--- src/rtl/spi_frame_slave.sv ---
// SPI mode-0 slave framing: assembles MSB-first bytes from synchronized SCK/CS strobes,
// decodes a command/address byte and issues auto-incrementing register writes.
// Define SPI_FRAME_READBACK_EN to enable register readback on MISO.
module spi_frame_slave #(
    parameter int ADDR_W = 7
) (
    input  logic              clk,
    input  logic              rst,
    input  logic              sck_r,
    input  logic              sck_f,
    input  logic              cs_r,
    input  logic              cs_f,
    input  logic              cs_sync,
    input  logic              mosi,
    output logic              miso,
    output logic              wr_en,
    output logic [ADDR_W-1:0] wr_addr,
    output logic [7:0]        wr_data,
    output logic              rd_en,
    output logic [ADDR_W-1:0] rd_addr,
    input  logic [7:0]        rd_data,
    output logic              busy
);

    typedef enum logic [1:0] {
        IDLE = 2'd0,
        ADDR = 2'd1,
        DATA = 2'd2
    } state_t;

    state_t            state;
    state_t            state_nx;
    logic              mosi_m;
    logic              mosi_s;
    logic [2:0]        bit_cnt;
    logic [7:0]        rx_sr;
    logic [ADDR_W-1:0] addr;
    logic              rw;

    logic              active;
    logic              sck_rise;
    logic              sck_fall;
    logic              byte_done;
    logic [7:0]        rx_byte;
    logic [ADDR_W-1:0] addr_inc;

    // CS edges take priority over any SCK strobe arriving in the same cycle.
    assign active    = (state != IDLE) && !cs_sync && !cs_r && !cs_f;
    assign sck_rise  = active && sck_r;
    assign sck_fall  = active && sck_f;
    assign byte_done = sck_rise && (bit_cnt == 3'd7);
    assign rx_byte   = {rx_sr[6:0], mosi_s};
    assign addr_inc  = addr + ADDR_W'(1);
    assign busy      = (state != IDLE);

    always_ff @(posedge clk) begin
        if (rst) begin
            mosi_m <= 1'b0;
            mosi_s <= 1'b0;
        end else begin
            mosi_m <= mosi;
            mosi_s <= mosi_m;
        end
    end

    always_ff @(posedge clk) begin
        if (rst) state <= IDLE;
        else     state <= state_nx;
    end

    always_comb begin
        state_nx = state;
        if (cs_r)                             state_nx = IDLE;
        else if (cs_f)                        state_nx = ADDR;
        else if (state == ADDR && byte_done)  state_nx = DATA;
    end

    always_ff @(posedge clk) begin
        if (rst) begin
            bit_cnt <= 3'd0;
            rx_sr   <= 8'd0;
            addr    <= '0;
            rw      <= 1'b0;
            wr_en   <= 1'b0;
            wr_addr <= '0;
            wr_data <= 8'd0;
        end else begin
            wr_en <= 1'b0;
            if (cs_f && !cs_r) begin
                bit_cnt <= 3'd0;
                rx_sr   <= 8'd0;
            end else if (sck_rise) begin
                rx_sr   <= rx_byte;
                bit_cnt <= bit_cnt + 3'd1;
                if (byte_done) begin
                    if (state == ADDR) begin
                        rw   <= rx_byte[7];
                        addr <= rx_byte[ADDR_W-1:0];
                    end else begin
                        addr <= addr_inc;
                        if (!rw) begin
                            wr_en   <= 1'b1;
                            wr_addr <= addr;
                            wr_data <= rx_byte;
                        end
                    end
                end
            end
        end
    end

`ifdef SPI_FRAME_READBACK_EN
    logic [7:0] tx_sr;

    // The byte for the next read slot is loaded on the first falling edge of that slot.
    always_ff @(posedge clk) begin
        if (rst) begin
            tx_sr   <= 8'd0;
            rd_en   <= 1'b0;
            rd_addr <= '0;
        end else begin
            rd_en <= 1'b0;
            if (cs_f && !cs_r) begin
                tx_sr <= 8'd0;
            end else if (sck_fall) begin
                if (state == DATA && rw && bit_cnt == 3'd0) begin
                    tx_sr <= rd_data;
                    rd_en <= 1'b1;
                end else begin
                    tx_sr <= {tx_sr[6:0], 1'b0};
                end
            end
            if (byte_done) begin
                if (state == ADDR)  rd_addr <= rx_byte[ADDR_W-1:0];
                else if (rw)        rd_addr <= addr_inc;
            end
        end
    end

    assign miso = tx_sr[7];
`else
    logic unused_rd;
    assign unused_rd = ^{rd_data, sck_fall};
    assign miso      = 1'b0;
    assign rd_en     = 1'b0;
    assign rd_addr   = '0;
`endif

endmodule

--- config.mk ---
export PLATFORM = asap7
export DESIGN_NAME = spi_frame_slave
export DESIGN_NICKNAME = d
export VERILOG_FILES = /design/src/rtl/spi_frame_slave.sv
export SDC_FILE = /design/constraint.sdc
export NUM_CORES = 1
export LEC_CHECK = 0
export BUFFER_PORTS_ARGS = -buffer_cell BUFx2_ASAP7_75t_R
export CAP_MARGIN = 20
export CORE_MARGIN = 0.5
export CORE_UTILIZATION = 40
export CORNER = BC
export CTS_BUF_LIST = BUFx4_ASAP7_75t_R BUFx8_ASAP7_75t_R
export CTS_CLUSTER_DIAMETER = 8
export DETAILED_ROUTE_END_ITERATION = 6
export PLACE_DENSITY = 0.63
export SYNTH_ARGS = -nofsm -noshare
export SYNTH_HDL_FRONTEND = slang
export SYNTH_SLANG_ARGS = --single-unit
--- constraint.sdc ---
# times in ps, capacitances in fF
create_clock -name clk -period 380 [get_ports clk]
set_clock_uncertainty 10 [all_clocks]
set_input_delay 0 -clock clk [delete_from_list [all_inputs] [get_ports clk]]
set_output_delay 0 -clock clk [all_outputs]
set_load 3 [all_outputs]
--- asap7_excerpts/config.mk ---
# Some lines of asap7/config.mk
# The design's config.mk overrides what is set with ?=.
export DONT_USE_CELLS          = *x1p*_ASAP7* *xp*_ASAP7*
export DONT_USE_CELLS          += SDF* ICG*
export MIN_ROUTING_LAYER       ?= M2
export MIN_CLK_ROUTING_LAYER   ?= M4
export MAX_ROUTING_LAYER       ?= M7
--- asap7_excerpts/tech.lef ---
# Some lines of asap7/lef/asap7_tech_1x_201209.lef
LAYER M2
  TYPE ROUTING ;
  DIRECTION HORIZONTAL ;
  WIDTH 0.018 ;
  PITCH 0.045 0.036 ;
END M2
LAYER M3
  TYPE ROUTING ;
  DIRECTION VERTICAL ;
  PITCH 0.036 ;
  WIDTH 0.018 ;
END M3
LAYER M4
  TYPE ROUTING ;
  DIRECTION HORIZONTAL ;
  PITCH 0.048 ;
  WIDTH 0.024 ;
END M4
LAYER M5
  TYPE ROUTING ;
  DIRECTION VERTICAL ;
  PITCH 0.048 ;
  WIDTH 0.024 ;
END M5
LAYER M6
  TYPE ROUTING ;
  DIRECTION HORIZONTAL ;
  PITCH 0.064 ;
  WIDTH 0.032 ;
END M6
LAYER M7
  TYPE ROUTING ;
  DIRECTION VERTICAL ;
  PITCH 0.064 ;
  WIDTH 0.032 ;
  TYPE ROUTING ;
  DIRECTION VERTICAL ;
END M7
# Some lines of asap7/lef/asap7sc7p5t_28_R_1x_220121a.lef
SITE asap7sc7p5t
  CLASS CORE ;
  SIZE 0.054 BY 0.270 ;
END asap7sc7p5t
--- asap7_excerpts/setRC.tcl ---
# Some lines of asap7/setRC.tcl
# Resistance in kohm and capacitance in fF, per um of wire. Final timing uses extracted values instead.
set_layer_rc -layer M2 -resistance 4.62311E-02 -capacitance 1.84542E-01
set_layer_rc -layer M3 -resistance 3.63251E-02 -capacitance 1.53955E-01
set_layer_rc -layer M4 -resistance 2.03083E-02 -capacitance 1.89434E-01
set_layer_rc -layer M5 -resistance 1.93005E-02 -capacitance 1.71593E-01
set_layer_rc -layer M6 -resistance 1.18619E-02 -capacitance 1.76146E-01
set_layer_rc -layer M7 -resistance 1.25311E-02 -capacitance 1.47030E-01
set_wire_rc -signal -resistance 3.23151E-02 -capacitance 1.73323E-01
set_wire_rc -clock -resistance 5.13971E-02 -capacitance 1.44549E-01
--- asap7_excerpts/cells.lib ---
/* Excerpt of the cell library that the flow read, with its values unchanged. It holds, for a
   selection of cell families, the type with the most total area after synthesis of run 1. It also
   covers part of the worst setup path after layout of run 1. Delay tables are given for some arcs
   of that path, cut to the rows and columns near its slews and loads. Where several tables fit an
   arc's edges, the slowest sets its delay; tables that set no delay on this path are left out. All
   files have the units and conditions of the first. Other cells, attributes and tables are omitted.
   */
/* asap7/lib/NLDM/asap7sc7p5t_AO_RVT_FF_nldm_211120.lib.gz */
library (asap7sc7p5t_AO_RVT_FF_nldm_211120) {
  delay_model : table_lookup;
  capacitive_load_unit (1,ff);
  leakage_power_unit : "1pW";
  time_unit : "1ps";
  voltage_unit : "1V";
  nom_temperature : 0;
  nom_voltage : 0.77;
  operating_conditions (PVT_0P77V_0C) {
    process : 1;
    temperature : 0;
    voltage : 0.77;
  }
  lu_table_template (delay_template_7x7_x1) {
    variable_1 : input_net_transition;
    variable_2 : total_output_net_capacitance;
  }
  cell (AO221x1_ASAP7_75t_R) {
    area : 0.1458;
    pin (Y) {
      direction : output;
      function : "(A1 * A2) + (B1 * B2) + (C)";
      max_capacitance : 46.08;
      timing () {
        related_pin : "B2";
        timing_sense : positive_unate;
        timing_type : combinational;
        when : "(A1 * !A2 * B1 * !C)";
        cell_rise (delay_template_7x7_x1) {
          index_1 ("20, 40");
          index_2 ("0.72, 1.44, 2.88");
          values ( \
            "19.414, 21.9975, 26.491", \
            "22.0427, 24.713, 29.2589" \
          );
        }
      }
    }
    pin (A1) {
      direction : input;
      capacitance : 0.524398;
      rise_capacitance : 0.51688;
      fall_capacitance : 0.524398;
    }
    pin (A2) {
      direction : input;
      capacitance : 0.490212;
      rise_capacitance : 0.487368;
      fall_capacitance : 0.490212;
    }
    pin (B1) {
      direction : input;
      capacitance : 0.570435;
      rise_capacitance : 0.570421;
      fall_capacitance : 0.570435;
    }
    pin (B2) {
      direction : input;
      capacitance : 0.537586;
      rise_capacitance : 0.537586;
      fall_capacitance : 0.532511;
    }
    pin (C) {
      direction : input;
      capacitance : 0.534412;
      rise_capacitance : 0.526688;
      fall_capacitance : 0.534412;
    }
  }
  cell (AOI211x1_ASAP7_75t_R) {
    area : 0.17496;
    leakage_power () {
      value : 49.4074;
    }
    pin (Y) {
      direction : output;
      function : "(!A1 * !B * !C) + (!A2 * !B * !C)";
      max_capacitance : 46.08;
    }
    pin (A1) {
      direction : input;
      capacitance : 0.91577;
      rise_capacitance : 0.9071;
      fall_capacitance : 0.91577;
    }
    pin (A2) {
      direction : input;
      capacitance : 0.997;
      rise_capacitance : 0.981187;
      fall_capacitance : 0.997;
    }
    pin (B) {
      direction : input;
      capacitance : 0.975073;
      rise_capacitance : 0.958762;
      fall_capacitance : 0.975073;
    }
    pin (C) {
      direction : input;
      capacitance : 1.05968;
      rise_capacitance : 1.05968;
      fall_capacitance : 1.05803;
    }
  }
}
/* asap7/lib/NLDM/asap7sc7p5t_INVBUF_RVT_FF_nldm_220122.lib.gz */
library (asap7sc7p5t_INVBUF_RVT_FF_nldm_211120) {
  lu_table_template (delay_template_7x7_x1) {
    variable_1 : input_net_transition;
    variable_2 : total_output_net_capacitance;
  }
  cell (INVx1_ASAP7_75t_R) {
    area : 0.04374;
    leakage_power () {
      value : 32.6162;
    }
    pin (Y) {
      direction : output;
      function : "!A";
      max_capacitance : 46.08;
    }
    pin (A) {
      direction : input;
      capacitance : 0.683716;
      rise_capacitance : 0.683678;
      fall_capacitance : 0.683716;
    }
  }
  cell (INVx2_ASAP7_75t_R) {
    area : 0.05832;
    pin (Y) {
      direction : output;
      function : "!A";
      max_capacitance : 92.16;
      timing () {
        related_pin : "A";
        timing_sense : negative_unate;
        timing_type : combinational;
        cell_rise (delay_template_7x7_x1) {
          index_1 ("10, 20, 40");
          index_2 ("1.44, 2.88, 5.76");
          values ( \
            "6.27745, 8.52927, 12.3304", \
            "8.25895, 11.2629, 15.8389", \
            "10.978, 14.9511, 21.1601" \
          );
        }
      }
    }
    pin (A) {
      direction : input;
      capacitance : 1.32045;
      rise_capacitance : 1.31949;
      fall_capacitance : 1.32045;
    }
  }
}
/* asap7/lib/NLDM/asap7sc7p5t_SIMPLE_RVT_FF_nldm_211120.lib.gz */
library (asap7sc7p5t_SIMPLE_RVT_FF_nldm_250407) {
  lu_table_template (delay_template_7x7) {
    variable_1 : input_net_transition;
    variable_2 : total_output_net_capacitance;
  }
  cell (AND2x2_ASAP7_75t_R) {
    area : 0.08748;
    pin (Y) {
      direction : output;
      function : "(A * B)";
      max_capacitance : 92.16;
      timing () {
        related_pin : "B";
        timing_sense : positive_unate;
        timing_type : combinational;
        cell_fall (delay_template_7x7) {
          index_1 ("20, 40, 80");
          index_2 ("2.88, 5.76, 11.52");
          values ( \
            "20.9977, 24.8384, 31.8057", \
            "25.9486, 29.8863, 36.932", \
            "32.9329, 37.0757, 44.2087" \
          );
        }
      }
    }
    pin (A) {
      direction : input;
      capacitance : 0.565527;
      rise_capacitance : 0.565527;
      fall_capacitance : 0.554236;
    }
    pin (B) {
      direction : input;
      capacitance : 0.577011;
      rise_capacitance : 0.576139;
      fall_capacitance : 0.577011;
    }
  }
  cell (AND3x1_ASAP7_75t_R) {
    area : 0.08748;
    pin (Y) {
      direction : output;
      function : "(A * B * C)";
      max_capacitance : 46.08;
      timing () {
        related_pin : "B";
        timing_sense : positive_unate;
        timing_type : combinational;
        cell_rise (delay_template_7x7) {
          index_1 ("40, 80, 160, 320");
          index_2 ("1.44, 2.88, 5.76");
          values ( \
            "24.9614, 29.5257, 37.6974", \
            "28.9676, 33.5729, 41.7565", \
            "34.6854, 39.4779, 47.7063", \
            "42.629, 47.7858, 56.3258" \
          );
        }
      }
    }
    pin (A) {
      direction : input;
      capacitance : 0.653322;
      rise_capacitance : 0.652422;
      fall_capacitance : 0.653322;
    }
    pin (B) {
      direction : input;
      capacitance : 0.612447;
      rise_capacitance : 0.612447;
      fall_capacitance : 0.601276;
    }
    pin (C) {
      direction : input;
      capacitance : 0.645417;
      rise_capacitance : 0.645417;
      fall_capacitance : 0.633478;
    }
  }
  cell (AND4x1_ASAP7_75t_R) {
    area : 0.10206;
    cell_leakage_power : 60.849;
    leakage_power () {
      value : 60.849;
    }
    pin (Y) {
      direction : output;
      function : "(A * B * C * D)";
      max_capacitance : 46.08;
    }
    pin (A) {
      direction : input;
      capacitance : 0.65759;
      rise_capacitance : 0.656388;
      fall_capacitance : 0.65759;
    }
    pin (B) {
      direction : input;
      capacitance : 0.613859;
      rise_capacitance : 0.613859;
      fall_capacitance : 0.603316;
    }
    pin (C) {
      direction : input;
      capacitance : 0.612111;
      rise_capacitance : 0.612111;
      fall_capacitance : 0.600632;
    }
    pin (D) {
      direction : input;
      capacitance : 0.630056;
      rise_capacitance : 0.630056;
      fall_capacitance : 0.617848;
    }
  }
  cell (AND5x1_ASAP7_75t_R) {
    area : 0.11664;
    pin (Y) {
      direction : output;
      function : "(A * B * C * D * E)";
      max_capacitance : 368.64;
      timing () {
        related_pin : "C";
        timing_sense : positive_unate;
        timing_type : combinational;
        cell_rise (delay_template_7x7) {
          index_1 ("5, 10, 20");
          index_2 ("5.76, 11.52, 23.04");
          values ( \
            "42.0192, 57.9313, 88.3999", \
            "42.8791, 58.7997, 89.2705", \
            "44.4403, 60.3535, 90.8422" \
          );
        }
      }
    }
    pin (A) {
      direction : input;
      capacitance : 0.565781;
      rise_capacitance : 0.563914;
      fall_capacitance : 0.565781;
    }
    pin (B) {
      direction : input;
      capacitance : 0.521039;
      rise_capacitance : 0.521039;
      fall_capacitance : 0.510908;
    }
    pin (C) {
      direction : input;
      capacitance : 0.519626;
      rise_capacitance : 0.519626;
      fall_capacitance : 0.508592;
    }
    pin (D) {
      direction : input;
      capacitance : 0.519304;
      rise_capacitance : 0.519304;
      fall_capacitance : 0.507665;
    }
    pin (E) {
      direction : input;
      capacitance : 0.560405;
      rise_capacitance : 0.560405;
      fall_capacitance : 0.547897;
    }
  }
}
/* asap7/lib/NLDM/asap7sc7p5t_SEQ_RVT_FF_nldm_220123.lib */
library (asap7sc7p5t_SEQ_RVT_FF_nldm_220123) {
  lu_table_template (delay_template_7x7) {
    variable_1 : input_net_transition;
    variable_2 : total_output_net_capacitance;
  }
  cell (DFFHQNx1_ASAP7_75t_R) {
    area : 0.2916;
    leakage_power () {
      value : 150.698;
    }
    pin (QN) {
      direction : output;
      function : "IQN";
      max_capacitance : 46.08;
      timing () {
        related_pin : "CLK";
        timing_sense : non_unate;
        timing_type : rising_edge;
        cell_fall (delay_template_7x7) {
          index_1 ("10, 20");
          index_2 ("2.88, 5.76, 11.52, 23.04");
          values ( \
            "43.095, 51.954, 66.7169, 93.9906", \
            "45.8049, 54.6668, 69.46, 96.7046" \
          );
        }
      }
    }
    pin (CLK) {
      direction : input;
      capacitance : 0.52201;
      rise_capacitance : 0.517449;
      fall_capacitance : 0.52201;
    }
    pin (D) {
      direction : input;
      capacitance : 0.62135;
      rise_capacitance : 0.62135;
      fall_capacitance : 0.619256;
    }
    ff (IQN,IQNN) {
      clocked_on : "CLK";
      next_state : "!D";
    }
  }
}
Use of the excerpt's cells after synthesis of run 1
Cells by type: DFFHQNx1 (number 38, area 11.081 um2); AOI211x1 (number 18, area 3.149 um2); AND4x1 (number 16, area 1.633 um2); INVx1 (number 33, area 1.443 um2); AND2x2 (number 6, area 0.525 um2); AND3x1 (number 6, area 0.525 um2); AND5x1 (number 3, area 0.350 um2); AO221x1 (number 2, area 0.292 um2); INVx2 (number 1, area 0.058 um2); types not in the excerpt (22) (number 88, area 8.821 um2); all cells (number 211, area 27.877 um2).

Cell delays on the worst setup path of the routed design of run 1
With extracted wires. A load is pins plus wire; the timer also models wire resistance, so a delay can differ from the table's value at that load.

Path type: register -> register. Clock arrival at the launching flip-flop: 40.9 ps.

Arcs: DFFHQNx1 (pins CLK to QN, edge in and out rise to fall, wire delay to the input 0.0 ps, input transition 16.7 ps, fanout 9, output load 7.58 fF, arc delay 58.1 ps, output arrival 99.1 ps); AND2x2 (pins B to Y, edge in and out fall to fall, wire delay to the input 0.4 ps, input transition 48.7 ps, fanout 3, output load 3.00 fF, arc delay 27.5 ps, output arrival 127.0 ps); INVx2 (pins A to Y, edge in and out fall to rise, wire delay to the input 0.4 ps, input transition 12.5 ps, fanout 3, output load 1.92 fF, arc delay 7.5 ps, output arrival 134.9 ps); AND5x1 (pins C to Y, edge in and out rise to rise, wire delay to the input 0.1 ps, input transition 9.2 ps, fanout 25, output load 20.15 fF, arc delay 77.3 ps, output arrival 212.3 ps); AND3x1 (pins B to Y, edge in and out rise to rise, wire delay to the input 8.3 ps, input transition 135.8 ps, fanout 3, output load 2.60 fF, arc delay 36.6 ps, output arrival 257.2 ps); AO221x1 (pins B2 to Y, edge in and out rise to rise, wire delay to the input 0.3 ps, input transition 22.1 ps, fanout 1, output load 0.67 fF, arc delay 19.5 ps, output arrival 277.0 ps).

Arrival: 277.0 ps. Required time: 403.3 ps. Setup slack: 126.3 ps.

==> summary.txt, run 1 <==
CTS
  – CTS tree: built
  – Max clock buf depth: 2
  – Clock Sinks: 38
  – Clock Latency Late Sink: 41 ps
  – Post-CTS setup buffers: 0
  – Clock buffer count from CTS: 5
  – Reg clk slew, reported paths: 17 ps
  – CTS H-tree lvls: 2
  – Clk root buf: BUFx4

Place
  – Detailed placement HPWL: 304 um
  – Buffers on Ports: 23
  – Dpl ws: 131 ps
  – GPL Wtd Cong: 0.496

Critical path
  – Worst r2r src: state[1]
  – CP Cell Sequence: AND2x2 -> INVx2 -> AND5x1 -> AND3x1 -> AO221x1
  – Reg2reg path depth: 5
  – Worst Path Max Fanout: 25
  – Worst setup path class: reg -> reg
  – Crit path launch: state[1]
  – Worst setup SP type: flop
  – Critical path arrival: 277 ps
  – CP required: 403 ps
  – Critical path's top delay family: simple AND/OR/NAND/NOR gates
  – Max incr delay on CP: 77 ps
  – Crit end category: flop
  – Critical R2R Capture: addr[4]
  – Reg2reg setup slack: 126 ps
  – Crit-path slowest cell: AND5x1
  – WP buf/inv: 1

Hold path
  – Worst Hold Class: in -> reg
  – Min-delay src: rst
  – Hold EP: mosi_s
  – Worst Hold Depth: 3

Logic synthesis
  – Synth top cells by count: DFFHQNx1 (38), INVx1 (33), AOI211x1 (18), BUFx2 (18), AND4x1 (16)
  – Most numerous cell in the Yosys netlist: DFFHQNx1
  – Simple logic cell fraction of the synthesized area: 22.9%
  – Syn Area/Cell: 0.132 um^2
  – Asr flop ratio synth: 0%
  – Largest area contributor in the netlist: DFFHQNx1
  – Cell area after technology mapping: 27.9 um^2
  – Flops & latches, synth: 38
  – Post-synth top flop: DFFHQNx1
  – Share of the synthesized area in the top cell type: 39.7%
  – Yosys Warn Count: 1
  – Adder and majority gate portion of the synthesized area: 0%
  – Largest family of logic cells by synthesized area: simple AND/OR/NAND/NOR gates
  – Synth cell types: 31
  – Compound-Gate Fraction of Synth Area: 22.2%
  – Sequential share of the synthesized area: 39.7%
  – Cell count after synthesis: 211
  – XOR/XNOR Fraction of Synth Area: 1.73%
  – Largest cells by area after synthesis: DFFHQNx1 (40%), AOI211x1 (11%), AND4x1 (5.9%), INVx1 (5.2%), BUFx2 (4.7%)

Global route
  – Total track usage: 6.95%
  – Vias in the first global route: 1778
  – Overflow after GRT: 0
  – Largest net degree at the start of global routing: 29
  – First-pass GRT wire length: 775 um

Timing
  – Max-slew headroom: 57.6%
  – Slew @ Worst Pin: 136 ps
  – Fin. max-slew vios: 0
  – RSZ-0062 raised after global routing: false
  – Final setup margin: 126 ps
  – Minimum clock period: 254 ps
  – Fmax: 3940 MHz
  – Hold Vio Cnt, Final: 1
  – Final setup TNS: 0 ps
  – Final Cycle Share: 66.8%
  – # setup viols final: 0
  – Hold_ws: -0.908 ps

Finish
  – Fin nets: 257
  – N_diodes: 0
  – Area Overhead vs Synth: 12.0%
  – Share of layout cells above drive strength 1: 29.0%
  – Fillers: 353

Power and ir drop
  – Power Density: 8060 nW/um^2
  – Leakage Power: 0.0173 uW
  – Peak VDD IR: 0.00218 V

Floorplanning
  – Top Ports: 42
  – Die height: 9.35 um
  – Initial core utilization: 41.7%
  – Core ar.: 66.9 um^2
  – Row cnt: 30
  – Die area: 87.4 um^2
  – Die W: 9.35 um

Route
  – Vias post-DR: 1874
  – Antenna violation net count after detailed routing: 0
  – DR iter-0 viols: 24
  – Total Routed Length: 454 um
  – Pre-antenna DRT Iters: 3
  – DRC violations left: 0
  – DR WL/cell: 1.51 um
  – Vias per cell: 6.23

Run
  – Max-cap violations: 0

Run status
  – Outcome: complete, but fails checks
  – Failing checks: negative hold slack
## power by group
group / internal (uW) / leakage [uW] / total, uW / switching [uW]
Sequential: 151 / 0.00626 / 152 / 0.695
Clock: 33.3 / 0.000446 / 82.2 / 48.8
Combinational: 6.24 / 0.0106 / 17.8 / 11.5
## per-layer routing
metal	track usage [%]	part of all wire (%)	routed length [um]
M6	0	0	0
M2	16.1	44	200
M3	13.1	46	208
M5	2.64	3.7	17
M4	2.11	5.9	27
M7	0	0	0
## worst reg2reg max path: stages (launching register included)
cell,delay [ps]
DFFHQNx1,58
AND2x2,28
INVx2,8
AND5x1,77
AND3x1,45
AO221x1,20
## worst max-delay path by stage
stage | slack [ps] | endpoint | depth (start not counted)
3_3_place_gp | 132 | addr[4] | 5
6_report | 126 | addr[4] | 5
5_1_grt | 122 | addr[4] | 5
4_1_cts | 132 | wr_addr[6] | 4
3_5_place_dp | 131 | addr[4] | 5
2_1_floorplan | 171 | wr_addr[0] | 7
## final cells by class
type                    instances  area [um^2]  share of cell area (%)
clock inverters                 2        0.117                   0.373
multi-input cells             114         13.0                    41.7
repair buffers                 39         2.84                    9.10
flip-flops and latches         38         11.1                    35.5
well taps                      60         1.75                    5.60
clock buffers                   5        0.510                    1.63
tie cells                       9        0.394                    1.26
inverters                      34         1.50                    4.81
## layout by cell type, fill, tap and decap left out, drive strengths merged, types with 6 or more instances in the layout
cell / instances
BUF: 44
AND3: 6
NOR2: 9
AND4: 16
INV: 36
OR3: 6
DFFHQN: 38
OA211: 11
TIELO: 9
AOI211: 18
NAND2: 11
AND2: 6
## stage by stage
stage          total power [uW]  util (%)  instance area, um^2  instances
2_1_floorplan               171         -                 28.2        219
3_3_place_gp                172      44.0                 29.4        278
3_5_place_dp                172      44.0                 29.4        278
4_1_cts                     252      46.7                 31.2        301
5_1_grt                     257      46.7                 31.2        301
6_report                    252      46.7                 31.2        301
## state kept, by name, summed over array words and instances (netlist names)
| name | cells |
|---|---|
| wr_data | 8 |
| addr | 7 |
| rx_sr | 7 |
| wr_addr | 7 |
| bit_cnt | 3 |
| state | 2 |
| mosi_m | 1 |
| mosi_s | 1 |
| rw | 1 |
| wr_en | 1 |
## kinds of logic (layout without fill, tap and decap cells)
| logic type | Yosys count | after routing |
|---|---|---|
| and+or+nand+nor | 66 | 66 |
| buffers and inverters | 58 | 80 |
| AOI/OAI and AO/OA | 45 | 45 |
| DFF | 38 | 38 |
| xor gates and xnor gates | 3 | 3 |
| other | 1 | 9 |
## what timing repair did
| item | CTS | global route |
|---|---|---|
| endpoints found under the hold margin | 27 | 0 |
| hold buffers | 16 | 0 |
| endpoints found under the setup margin | 0 | 0 |
| gates resized for setup | 0 | 0 |
Power figures use the tool's default switching activity.
==> run 2: changes to the inputs <==
==> constraint.sdc (replaced) <==
# times in ps, capacitances in fF
create_clock -name clk -period 260 [get_ports clk]
set_clock_uncertainty 10 [all_clocks]
set_input_delay 0 -clock clk [delete_from_list [all_inputs] [get_ports clk]]
set_output_delay 0 -clock clk [all_outputs]
set_load 3 [all_outputs]
==> run 2 against run 1 <==
  * The run now ends clean
  * Count of clock-buffer cells in the layout up 1
  * Sequential cell count unchanged
  * Final cell count up 3.7%
  * Setup slack worse by 79 ps
  * Global-route usage about the same
  * Core utilization up 1.5 points
  * Sequential share of layout area down 1.1 points
  * Non-clock buffer count up 10
  * Worst hold slack better by 1.5 ps
  * Via count down 1.4%
  * Maximum frequency up 19%
  * Final area up 3.3%
  * Critical path type unchanged
  * Largest power group unchanged
==> summary.txt, run 2 (same netlist as run 1, synthesis figures left out) <==
Run status
  – Outcome: complete, no violations

Critical path
  – Worst r2r src: bit_cnt[0]
  – Worst Path Max Fanout: 6
  – Crit path launch: bit_cnt[0]
  – Worst setup SP type: flop
  – Crit end category: flop
  – Critical path arrival: 243 ps
  – Worst setup path class: reg -> reg
  – CP required: 290 ps

Timing
  – Final setup margin: 47.2 ps
  – # setup viols final: 0
  – Fin. max-slew vios: 0
  – RSZ-0062 raised after global routing: false
  – Max-slew headroom: 69.9%
  – Minimum clock period: 213 ps
  – Final Cycle Share: 81.9%
  – Hold Vio Cnt, Final: 0
  – Slew @ Worst Pin: 96.4 ps
  – Fmax: 4700 MHz
  – Final setup TNS: 0 ps

Route
  – DRC violations left: 0
  – Vias post-DR: 1847
  – Antenna violation net count after detailed routing: 0
  – Vias per cell: 5.92
  – Pre-antenna DRT Iters: 4
  – DR WL/cell: 1.47 um
  – Total Routed Length: 458 um
  – DR iter-0 viols: 51

Finish
  – Number of flip-flops in the largest register: 8
  – Largest register by flop count: wr_data
  – Fillers: 370
  – Commonest non-fill, non-tap cells in the layout: BUFx2 (42), DFFHQNx1 (38), INVx1 (33), AOI211x1 (18), AND4x1 (16)
  – Most common cell after layout, fill and taps aside: BUFx2
  – Area Overhead vs Synth: 15.7%
  – N_diodes: 0
  – Fin nets: 267
  – Share of layout cells above drive strength 1: 32.1%

Global route
  – First-pass GRT wire length: 772 um
  – Overflow after GRT: 0
  – Vias in the first global route: 1762
  – Total track usage: 6.97%
  – Largest net degree at the start of global routing: 20

Floorplanning
  – Core ar.: 66.9 um^2
  – Initial core utilization: 41.7%
  – Die area: 87.4 um^2
  – Die W: 9.35 um
  – Top Ports: 42
  – Die height: 9.35 um
  – Row cnt: 30

Run
  – Max-cap violations: 0

Power and ir drop
  – Pint: 298 uW
  – Power Density: 12200 nW/um^2
  – Clock network power share: 36.7%
  – Peak VDD IR: 0.00307 V
  – Leakage Power: 0.0184 uW
  – Seq pwr share: 56.4%
  – Switching power: 94.7 uW
  – Sw Share: 24.1%
  – Gate power share: 7.0%

Place
  – GPL Wtd Cong: 0.505
  – Dpl ws: 48.5 ps
  – Detailed placement HPWL: 327 um
  – Buffers on Ports: 23

CTS
  – CTS tree: built
  – Clock buffer count from CTS: 5
  – Post-CTS setup buffers: 0
  – Clock Sinks: 38
  – Max clock buf depth: 2
  – CTS Hold Bufs: 19
  – Reg clk slew, reported paths: 17 ps
  – Clock Latency Late Sink: 42 ps
  – Clk root buf: BUFx4
  – CTS H-tree lvls: 2
  – Post-CTS sizing: 0

Hold path
  – Worst Hold Class: in -> reg
  – Min-delay src: cs_sync
==> run 2: area by class of cell <==
cell class	instances	area [um^2]	area share, %
tie cells	9	0.394	1.22
clock buffers	6	0.685	2.12
clock inverters	2	0.146	0.452
well taps	60	1.75	5.42
flip-flops and latches	38	11.1	34.3
inverters	34	1.50	4.65
multi-input cells	114	13.0	40.4
repair buffers	49	3.67	11.4
==> run 2: per-layer routing <==
metal / global-route usage (%) / wire length [um] / share of wire [%]
M7: 0 / 0 / 0
M6: 0 / 0 / 0
M5: 2.74 / 18 / 3.9
M4: 2.16 / 25 / 5.5
M3: 13.0 / 209 / 46
M2: 16.2 / 205 / 45
==> run 2: power by group through the flow <==
stage / Sequential, uW / Clock (uW) / Combinational, uW
4_1_cts: 221 / 146 / 27.4
2_1_floorplan: 229 / 0 / 21.1
6_report: 221 / 144 / 27.4
3_3_place_gp: 230 / 0 / 21.7
5_1_grt: 221 / 152 / 28.9
3_5_place_dp: 230 / 0 / 21.8
==> run 2: through the flow <==
step	utilization (%)	power [uW]	cell area [um^2]	cells	hold slack, ps
floorplan	-	251	28.2	219	-7.85
global placement	44.9	251	30.0	285	3.95
detailed placement	44.9	251	30.0	285	3.84
CTS	48.2	395	32.3	312	0.526
global route	48.2	402	32.3	312	1.66
finish	48.2	393	32.3	312	0.623
==> run 2: final timing paths <==
check        slack [ps]    endpoint  cells past startpoint
max                  47    state[0]                      6
min                 0.6  bit_cnt[1]                      5
max reg2reg          47    state[0]                      6
min reg2reg          30  wr_addr[6]                      1
==> run 2: critical path: stages, from the launching register on <==
cell and delay (ps):
DFFHQNx1 56, OR3x1 27, OR5x1 42, BUFx3 22
OA21x2 18, OA211x2 21, BUFx2 14
==> run 3: changes to the inputs <==
--- a/config.mk
+++ b/config.mk
@@ -5,6 +5,7 @@
 export SDC_FILE = /design/constraint.sdc
 export NUM_CORES = 1
 export LEC_CHECK = 0
+export ABC_AREA = 1
 export BUFFER_PORTS_ARGS = -buffer_cell BUFx2_ASAP7_75t_R
 export CAP_MARGIN = 20
 export CORE_MARGIN = 0.5
==> constraint.sdc (replaced) <==
# times in ps, capacitances in fF
create_clock -name clk -period 210 [get_ports clk]
set_clock_uncertainty 10 [all_clocks]
set_input_delay 0 -clock clk [delete_from_list [all_inputs] [get_ports clk]]
set_output_delay 0 -clock clk [all_outputs]
set_load 3 [all_outputs]
==> run 3 against run 2 <==
  * First-iteration DRC count is 29% lower
  * Highest routed layer unchanged
  * Critical endpoint is now wr_data[0]
  * Core utilization is 0.67 points lower
  * Sequential share of layout area is 3.7 points lower
  * Combinational power is 20% higher
  * Global-route usage is 0.79 points lower
  * Critical path type unchanged
  * Count of clock-buffer cells in the layout stayed put
  * Clock power is 15% higher
  * Sequential power is 24% higher
  * Final area is 12% higher
  * Sequential cell count stayed put
  * Routed wire length is 0.87% lower
  * Register-to-register slack worse by 37 ps
==> summary.txt, run 3 <==
Logic synthesis
  – Flops & latches, synth: 38
  – Yosys Warn Count: 1
  – Synth cell types: 26
  – Asr flop ratio synth: 0%
  – Cell count after synthesis: 239
  – Synth top cells by count: INVx1 (41), DFFHQNx1 (38), AOI21x1 (31), OAI21x1 (19), NAND3x1 (17)
  – Sequential share of the synthesized area: 35.3%
  – Cell area after technology mapping: 31.4 um^2
  – Syn Area/Cell: 0.132 um^2
  – Largest cells by area after synthesis: DFFHQNx1 (35%), AOI21x1 (12%), NAND3x1 (8.7%), OAI21x1 (7.1%), INVx1 (5.7%)
  – Most numerous cell in the Yosys netlist: INVx1
  – Share of the synthesized area in the top cell type: 35.3%
  – Post-synth top flop: DFFHQNx1
  – Largest area contributor in the netlist: DFFHQNx1

Global route
  – Total track usage: 6.18%
  – First-pass GRT wire length: 782 um
  – Overflow after GRT: 0
  – Vias in the first global route: 1847
  – Largest net degree at the start of global routing: 19

Route
  – M2 wire length: 199 um
  – Pre-antenna DRT Iters: 2
  – Total Routed Length: 454 um
  – Antenna violation net count after detailed routing: 0
  – Vias per cell: 5.66
  – DRC violations left: 0
  – DR iter-0 viols: 36
  – Vias post-DR: 1951
  – M3 wire length: 216 um
  – DR WL/cell: 1.32 um
  – M4 WL: 25 um

Finish
  – Design Area, Final: 36.2 um^2
  – Area Overhead vs Synth: 15.0%
  – Filler-free cell count of the finished design: 345
  – N_diodes: 0
  – Final Core Density: 47.5%
  – Largest register by flop count: wr_data
  – Fin nets: 298
  – Number of flip-flops in the largest register: 8
  – Most common cell after layout, fill and taps aside: INVx1
  – Share of layout cells above drive strength 1: 31.0%
  – Commonest non-fill, non-tap cells in the layout: INVx1 (41), BUFx2 (40), DFFHQNx1 (38), AOI21x1 (31), OAI21x1 (19)

CTS
  – Post-CTS setup buffers: 0
  – Max clock buf depth: 2
  – Reg clk slew, reported paths: 16 ps
  – Post-CTS sizing: 0
  – Clock Latency Late Sink: 41 ps
  – Clock buffer count from CTS: 5
  – CTS tree: built
  – CTS H-tree lvls: 2
  – Clk root buf: BUFx4
  – Clock Sinks: 38

Timing
  – # setup viols final: 0
  – Final setup margin: 10.1 ps
  – Final setup TNS: 0 ps
  – Minimum clock period: 200 ps
  – Final Cycle Share: 95.2%
  – Fmax: 5000 MHz
  – Fin. max-slew vios: 0
  – Max-slew headroom: 77.2%
  – RSZ-0062 raised after global routing: false
  – Hold Vio Cnt, Final: 0
  – Slew @ Worst Pin: 72.8 ps

Critical path
  – Reg2reg path depth: 7
  – Crit end category: flop
  – Worst setup SP type: flop
  – Worst Path Max Fanout: 15
  – Critical path arrival: 224 ps
  – CP required: 234 ps
  – Worst setup path class: reg -> reg

Place
  – Dpl ws: 20.5 ps
  – GPL Wtd Cong: 0.517
  – Dpl cells: 322
  – Area after DPL: 34.2 um^2
  – Detailed placement HPWL: 340 um
  – Buffers on Ports: 23

Floorplanning
  – Core ar.: 76.0 um^2
  – Top Ports: 42
  – Die W: 9.86 um
  – Row cnt: 32
  – Die area: 97.3 um^2
  – Initial core utilization: 41.3%
  – Die height: 9.86 um

Hold path
  – Worst Hold Depth: 5
  – Worst Hold Class: in -> reg

Run
  – Max-cap violations: 0

Run status
  – Outcome: complete, no violations

Power and ir drop
  – Peak VDD IR: 0.00382 V
  – Leakage Power: 0.0221 uW
  – Power Density: 13000 nW/um^2
==> run 3: cell count changes after synthesis, sizes merged, moves of 10 or more <==
cell    delta
OA21      +12
OAI21     +18
INV       +10
AOI21     +28
NAND3     +18
AND4      -16
OA211     -11
AOI211    -15
==> run 3: logic make-up after synthesis <==
| family | synth area share [%] |
|---|---|
| simple gates | 24.6 |
| compound gates | 26.2 |
| flops | 35.3 |
| buf+inv | 12.3 |
| other cells | 0.139 |
| xor+xnor | 1.53 |
==> run 3: final cells by class <==
type,count,area (um^2)
Fill cell,423,39.9
Multi-Input combinational cell,136,16.4
Sequential cell,38,11.1
Timing Repair Buffer,48,3.73
Inverter,44,1.97
Tap cell,64,1.87
Clock buffer,6,0.685
Tie cell,9,0.394
==> run 3: critical path, cell delays in order (launching register included) <==
cell and delay (ps):
DFFHQNx1 54, INVx2 11, NOR2x2 22, INVx2 16, NAND3x2 39, OAI21x1 14, AOI21x1 9, BUFx2 15
==> run 3: per-stage QoR <==
stage / hold slack, ps / total power [uW]
finish: 0.861 / 472
global route: 1.10 / 481
CTS: 0.807 / 473
detailed placement: 2.52 / 311
global placement: 1.98 / 311
floorplan: -14.7 / 310
==> run 3: power by group <==
group	internal [uW]	switching, uW
sequential	273	0.981
combinational	10.8	22.0
clock	78.6	85.9
total	363	109
==> run 3: repair_timing <==
| item | 4_1_cts | 5_1_grt |
|---|---|---|
| setup endpoints to repair | 0 | 0 |
| hold endpoints to repair | 28 | 0 |
| hold buffers | 17 | 0 |
==> run 3: path summary, 6_finish.rpt <==
path | startpoint | end | slack [ps]
worst max-delay path | state[1] | wr_data[0] | 10
worst min-delay path | rst | wr_data[2] | 0.9
worst max register to register | state[1] | wr_data[0] | 10
worst min register to register | mosi_m | mosi_s | 24
==> run 3: metal layers <==
layer	track usage [%]	up-vias	share of wire (%)
M5	1.85	0	2.6
M1	-	826	-
M2	14.2	1048	44
M6	0	0	0
M7	0	-	0
M4	2.28	19	5.5
M3	11.9	58	48
